<file path="src/rtl/truth_table_capture.sv">
`timescale 1ns/1ps
// Truth-table scanner: steps a 4-input function block through every input
// vector, samples its output F after a settle delay and builds the table plus a minterm count.
module truth_table_capture #(
  parameter int WIDTH  = 4,
  parameter int SETTLE = 1
) (
  input  logic                    clk,
  input  logic                    rst,
  input  logic                    start,
  output logic [WIDTH-1:0]        abcd,
  input  logic                    f_in,
  output logic                    busy,
  output logic                    done,
  output logic [(1<<WIDTH)-1:0]   truth_table,
  output logic [WIDTH:0]          ones,
  output logic [1:0]              fsm_state
);

  localparam int              N      = 1 << WIDTH;
  localparam logic [WIDTH-1:0] LAST  = WIDTH'(N - 1);
  localparam logic [3:0]      SC_END = 4'(SETTLE);

  typedef enum logic [1:0] {
    IDLE = 2'd0,
    HOLD = 2'd1,
    DONE = 2'd2
  } state_t;

  state_t           state;
  state_t           state_nx;
  logic [WIDTH-1:0] idx;
  logic [3:0]       sc;
  logic             sample_now;
  logic             last_vec;

  // start is a level request sampled only in IDLE; there is no ready/ack,
  // a pulse seen in HOLD or DONE is simply dropped.
  assign sample_now = (state == HOLD) && (sc == SC_END);
  assign last_vec   = (idx == LAST);

  always_ff @(posedge clk or posedge rst) begin
    if (rst) begin
      state <= IDLE;
    end else begin
      state <= state_nx;
    end
  end

  always_comb begin
    state_nx = state;
    case (state)
      IDLE:    if (start) state_nx = HOLD;
      HOLD:    if (sample_now && last_vec) state_nx = DONE;
      DONE:    state_nx = IDLE;
      default: state_nx = IDLE;
    endcase
  end

  always_ff @(posedge clk or posedge rst) begin
    if (rst) begin
      idx         <= '0;
      sc          <= '0;
      truth_table <= '0;
      ones        <= '0;
    end else begin
      case (state)
        IDLE: begin
          if (start) begin
            idx         <= '0;
            sc          <= '0;
            truth_table <= '0;
            ones        <= '0;
          end
        end
        HOLD: begin
          if (sample_now) begin
            truth_table[idx] <= f_in;
            ones             <= ones + (WIDTH+1)'(f_in);
            // idx stays at the last vector on the terminal sample, never wrapping
            if (!last_vec) begin
              idx <= idx + 1'b1;
              sc  <= '0;
            end
          end else begin
            sc <= sc + 4'd1;
          end
        end
        DONE: begin
          idx <= '0;
          sc  <= '0;
        end
        default: begin
          idx <= '0;
          sc  <= '0;
        end
      endcase
    end
  end

  assign busy      = (state == HOLD);
  assign done      = (state == DONE);
  assign abcd      = (state == HOLD) ? idx : '0;
  assign fsm_state = state;

endmodule

</file>
<file path="config.mk">
export PLATFORM = asap7
export DESIGN_NAME = truth_table_capture
export DESIGN_NICKNAME = d
export VERILOG_FILES = /design/src/rtl/truth_table_capture.sv
export SDC_FILE = /design/constraint.sdc
export NUM_CORES = 1
export LEC_CHECK = 0
export BUFFER_PORTS_ARGS = -buffer_cell BUFx3_ASAP7_75t_R
export CORE_MARGIN = 2
export CORE_UTILIZATION = 40
export CORNER = TC
export DETAILED_ROUTE_END_ITERATION = 10
export PLACE_DENSITY_LB_ADDON = 0.08
export SYNTH_ARGS = -nofsm -noshare
export SYNTH_HDL_FRONTEND = slang
export SYNTH_SLANG_ARGS = --single-unit
</file>
<file path="constraint.sdc">
# times in ps, capacitances in fF
create_clock -name clk -period 370 [get_ports clk]
set_clock_uncertainty 15 [all_clocks]
set_input_delay 37 -clock clk [delete_from_list [all_inputs] [get_ports clk]]
set_output_delay 37 -clock clk [all_outputs]
set_load 2 [all_outputs]
</file>
==> flow_metrics.py, run 1 <==
metrics = {
    "route": {
        "antenna_left": 0,
        "routedWlPerCell_um": 2.00,
        "drt-pass1-iter-count": 4,
        "vias": 2229,
        "wirelength_um": 661,
        "drcViolationCount": 0,
        "vias_per_cell": 6.73,
        "drtIter0Drc": 52,
    },
    "setup_path": {
        "startpoint_type": "register",
        "required_ps": 318,
        "crit_arrival_ps": 255,
        "cp_max_fo": 16,
        "max_stage_delay_ps": 71,
        "crit_type": "register to output port",
        "cp_slowest_cell": "DFFASRHQNx1",
        "endpoint_kind": "output port",
        "path_cells": "INVx3, NAND2x1, INVx2, BUFx3",
    },
    "global_route": {
        "grt_pass1_wl_um": 1050,
        "grt_pass1_vias": 2030,
        "overflow": 0,
        "grt_usage_pct": 4.97,
        "grt_max_degree": 32,
    },
    "logic_synthesis": {
        "synth-seq-area-share_pct": 38.2,
        "synth_flop_cell": "DFFASRHQNx1",
        "synth_area_leaders": "DFFASRHQNx1 38%, AOI221x1 4.6%, AO211x2 4.5%, AND3x1 4.3%, OAI22x1 4.3%",
        "synth_seq_cells": 31,
        "synth_top_area_share_pct": 38.2,
        "synthArstFlopShare_pct": 100,
        "synthCells": 212,
        "yosys.area.top_type": "DFFASRHQNx1",
        "syn_area_um2": 30.8,
        "synth_common_cells": "31 x DFFASRHQNx1, 29 x INVx1, 15 x AND3x1",
        "yosysWarnings": 1,
        "synth_cell_types": 40,
        "yosysMostFrequentCell": "DFFASRHQNx1",
        "postSynthAreaPerCell_um2": 0.145,
    },
    "outcome": {
        "status": "finished, final reports clean",
    },
    "placed_design": {
        "place_hpwl_um": 488,
        "gp_congestion": 0.545,
        "io_buffers": 32,
        "dpl_cell_area_um2": 35.6,
    },
    "finish": {
        "area_growth_pct": 17.0,
        "drive_gt1_share_pct": 31.2,
        "layout.nets": 274,
        "finalInstanceArea_um2": 36.0,
        "fillCellCount": 399,
        "insertedDiodeCount": 0,
    },
    "sta": {
        "slew_viol_final": 0,
        "fmax_mhz": 3260,
        "fin_crit_sh_pct": 82.9,
        "final-setup-viol-count": 0,
        "setup_tns_ps": 0,
        "relSlewSlack_pct": 70.6,
        "tightest_slew_ps": 94.0,
        "finalHoldViolCount": 0,
        "post-route-min-period_ps": 307,
        "rsz0062_at_grt": "no",
    },
    "die": {
        "start_util_pct": 42.3,
        "die_x_um": 12.8,
        "die_h_um": 12.8,
        "row_count": 31,
        "die_area_um2": 163,
        "io_pins": 33,
        "core_um2": 72.8,
    },
    "pwr": {
        "clkPwrFrac_pct": 9.8,
        "power.leakage_nw": 26.5,
        "peakVddDrop_uv": 2450,
        "swShare_pct": 45.2,
        "combPwrFrac_pct": 53.9,
        "pwr-share-seq_pct": 36.4,
        "p_int_w": 0.000273,
        "p_sw_w": 0.000225,
        "powerDensity_nw_per_um2": 13800,
    },
    "clock_tree": {
        "cts_tree": "built",
        "cts-root-buf": "BUFx2",
        "cts_resized": 0,
        "postCtsSetupRepairBufs": 0,
        "clock-sinks": 31,
        "clk_latency_ps": 51,
        "clock_path_buffers": 2,
        "path_clk_slew_ps": 30,
        "h-tree-depth": 2,
        "numCtsBuffers": 5,
        "ctsHoldBuffers": 0,
    },
    "run": {
        "maxCapViolCount": 0,
    },
    "worst_hold_path": {
        "hp-class": "input pin to async pin",
    },
}
-- through the flow --
stage                     cells  utilization (%)  hold slack [ps]  worst slack [ps]  power (W)
final                       331             49.5             1.65              63.1   0.000497
after global routing        331             49.5            0.522              51.5   0.000520
after CTS                   331             49.5            0.960              63.4   0.000502
after detailed placement    325             48.9             42.6              76.0   0.000454
after global placement      325             48.9             42.8              80.5   0.000453
after floorplan             242                -             40.6               112   0.000405
-- path summary, 6_finish.rpt --
check	startpoint	to	slack (ps)	depth (start not counted)
max in group asynchronous	rst	sc[3]	311	3
min in group clk	start	idx[3]	9	3
worst min-delay path	rst	truth_table[12]	2	3
worst min register to register	truth_table[11]	truth_table[11]	41	1
worst max-delay path	fsm_state[0]	busy	63	4
worst max register to register	sc[2]	ones[4]	74	4
-- state kept, by name, indices dropped and copies added (netlist names) --
register / flops
sc: 4
truth_table: 16
ones: 5
idx: 4
fsm_state: 2
-- layer usage --
layer | track usage, % | vias to the layer above | wire length [µm]
M6 | 0 | 0 | 0
M7 | 0 | - | 0
M5 | 1.31 | 0 | 18
M2 | 11.5 | 1232 | 273
M1 | - | 852 | -
M3 | 9.12 | 124 | 303
M4 | 2.39 | 21 | 65
-- cells by family (layout without fill, tap and decap cells) --
logic type      count (synthesis)  in the layout  share of synthesized area (%)
buf+inv                        50             77                           10.4
other cells                     1             31                          0.142
flops                          31             31                           38.2
simple gates                   72             72                           22.7
xor+xnor                        1              1                          0.521
compound gates                 57             57                           28.0
-- power groups by stage --
stage | sequential [W] | combinational (W) | clock (W)
detailed placement | 0.000184 | 0.000270 | 0
CTS | 0.000181 | 0.000271 | 0.0000499
floorplan | 0.000161 | 0.000244 | 0
global route | 0.000184 | 0.000283 | 0.0000532
finish | 0.000181 | 0.000268 | 0.0000485
global placement | 0.000184 | 0.000269 | 0
-- cells in the final DEF (no fill, tap or decap), types with 6 or more instances in the layout --
| cell type | count |
|---|---|
| AO211x2 | 6 |
| INVx1 | 29 |
| BUFx2 | 6 |
| NOR2x1 | 6 |
| AND4x1 | 10 |
| OAI22x1 | 9 |
| AND3x1 | 15 |
| AOI211x1 | 6 |
| NAND2x1 | 8 |
| DFFASRHQNx1 | 31 |
| AND2x2 | 11 |
| BUFx3 | 37 |
| OR4x1 | 11 |
| AO21x1 | 8 |
| AOI221x1 | 7 |
| TIEHIx1 | 31 |
-- critical path: cells and delay by family (launching register included) --
family,cells,cell delay (ps)
DFF,1,71
buffers and inverters,3,96
and+or+nand+nor,1,34
-- layout make-up --
class	count	area, µm²	share of cell area (%)
clock buffer	6	0.437	1.22
inverter	34	1.63	4.54
multi-input combinational	130	15.8	43.8
sequential	31	11.8	32.6
tap	62	1.81	5.02
tie	31	1.36	3.77
timing repair buffer	37	3.24	8.99
Note: power is estimated with default switching activity, not from simulation.
==> run 2: changes to the inputs <==
==> constraint.sdc (replaced) <==
# times in ps, capacitances in fF
create_clock -name clk -period 247 [get_ports clk]
set_clock_uncertainty 15 [all_clocks]
set_input_delay 24.7 -clock clk [delete_from_list [all_inputs] [get_ports clk]]
set_output_delay 24.7 -clock clk [all_outputs]
set_load 2 [all_outputs]
==> flow_metrics.py, run 2 (synthesis results as in run 1) <==
metrics = {
    "clock_tree": {
        "clock_path_buffers": 2,
        "clock-sinks": 31,
        "cts-root-buf": "BUFx2",
        "clk_latency_ps": 53,
        "numCtsBuffers": 5,
        "cts_tree": "built",
        "path_clk_slew_ps": 29,
        "h-tree-depth": 2,
    },
    "global_route": {
        "grt_usage_pct": 5.49,
        "grt_max_degree": 32,
        "grt_pass1_wl_um": 1190,
        "overflow": 0,
        "grt_pass1_vias": 2340,
    },
    "pwr": {
        "p_sw_w": 0.000379,
        "finalPower_w": 0.000909,
        "clkPwrFrac_pct": 12.0,
        "peakVddDrop_uv": 5160,
        "p_int_w": 0.000530,
        "swShare_pct": 41.7,
        "pwr-share-seq_pct": 26.2,
        "power.leakage_nw": 35.5,
        "powerDensity_nw_per_um2": 22100,
        "combPwrFrac_pct": 61.8,
    },
    "die": {
        "row_count": 31,
        "io_pins": 33,
        "die_area_um2": 163,
        "start_util_pct": 42.3,
        "die_h_um": 12.8,
        "die_x_um": 12.8,
        "core_um2": 72.8,
    },
    "finish": {
        "largest_register_ffs": 16,
        "finalNonFillerCells": 376,
        "final_cell_mix": "64 x BUFx3, 31 x DFFASRHQNx1, 31 x TIEHIx1, 29 x INVx1, 14 x AND3x1",
        "area_growth_pct": 33.5,
        "layout.nets": 317,
        "regMostFlops": "truth_table",
        "drive_gt1_share_pct": 42.4,
        "reg_top3": "truth_table (16), ones (5)",
        "final_common_cell": "BUFx3",
        "insertedDiodeCount": 0,
    },
    "setup_path": {
        "cp_max_fo": 9,
        "endpoint_kind": "output port",
        "crit_type": "register to output port",
        "timing.rr.start": "sc[2]",
        "required_ps": 207,
        "r2r_setup_slack_ps": -8,
        "startpoint_type": "register",
        "crit_start": "fsm_state[1]",
        "crit_arrival_ps": 216,
    },
    "route": {
        "drtIter0Drc": 55,
        "vias_per_cell": 6.77,
        "wirelength_um": 746,
        "vias": 2545,
        "routedWlPerCell_um": 1.98,
        "drcViolationCount": 0,
        "drt-pass1-iter-count": 3,
        "antenna_left": 0,
    },
    "placed_design": {
        "dp.cells": 346,
        "io_buffers": 32,
        "gp_congestion": 0.551,
        "place_hpwl_um": 515,
    },
    "worst_hold_path": {
        "hp-class": "input pin to async pin",
    },
    "sta": {
        "setup_ws_ps": -8.42,
        "fin_crit_sh_pct": 103,
        "final-setup-viol-count": 23,
        "rsz0062_at_grt": "yes",
        "fmax_mhz": 3920,
        "post-route-min-period_ps": 255,
        "whs_ps": -0.0426,
        "tightest_slew_ps": 110,
        "slew_viol_final": 0,
        "relSlewSlack_pct": 65.7,
        "finalHoldViolCount": 1,
    },
    "outcome": {
        "violations": "negative hold slack, negative setup slack",
        "status": "finished, violations left",
    },
    "run": {
        "maxCapViolCount": 0,
    },
}
[run 2: worst paths after layout]
kind,end,cells after the start
max in group asynchronous,ones[0],4
min,ones[2],4
min reg2reg,truth_table[11],1
max,abcd[0],4
min in group clk,truth_table[6],4
max reg2reg,sc[3],4
[run 2: stage by stage]
step / setup WS, ps / setup TNS [ps] / cell area, µm² / hold slack, ps / utilization [%]
after global placement: -5.40 / -16.0 / 37.7 / 42.4 / 51.9
after floorplan: -6.36 / -15.3 / 32.1 / 31.0 / -
after global routing: -16.2 / -260 / 41.1 / 5.19 / 56.5
after detailed placement: -7.70 / -27.2 / 37.7 / 42.5 / 51.9
after CTS: -8.25 / -96.1 / 40.1 / 4.55 / 55.1
final: -8.42 / -106 / 41.1 / -0.0426 / 56.5
[run 2: area by class of cell]
class                      instances  area [µm²]
sequential                        31        11.8
tie                               31        1.36
clock buffer                       7       0.744
inverter                          34        1.63
timing repair buffer              79        7.58
clock inverter                     1      0.0729
tap                               62        1.81
multi-input combinational        131        16.2
fill                             400        31.7
[run 2: routing by layer]
metal,GRT usage [%],vias to the layer above,wire length (µm)
M1,-,944,-
M2,12.7,1442,300
M3,10.7,136,360
M4,1.74,23,65
M5,1.58,0,19
M6,0,0,0
M7,0,-,0
[run 2: what timing repair did]
item / in CTS / in global routing
hold buffers: 2 / 1
hold endpoints to repair: 32 / 1
pin swaps: 6 / 8
cloned: 1 / 1
resized for setup: 8 / 6
setup buffers: 10 / 7
endpoints found under the setup margin: 16 / 34
[run 2: power groups by stage]
stage               registers (W)  clock network, W  logic (W)
detailed placement       0.000255                 0   0.000485
finish                   0.000239          0.000109   0.000562
CTS                      0.000239          0.000110   0.000527
global placement         0.000255                 0   0.000484
global route             0.000242          0.000116   0.000587
floorplan                0.000241                 0   0.000367
[run 2: worst max-delay path, stage by stage, from the launching register on]
cell and delay, ps:
DFFASRHQNx1 63, BUFx6f 25, BUFx4f 26, AND3x1 27, BUFx3 20
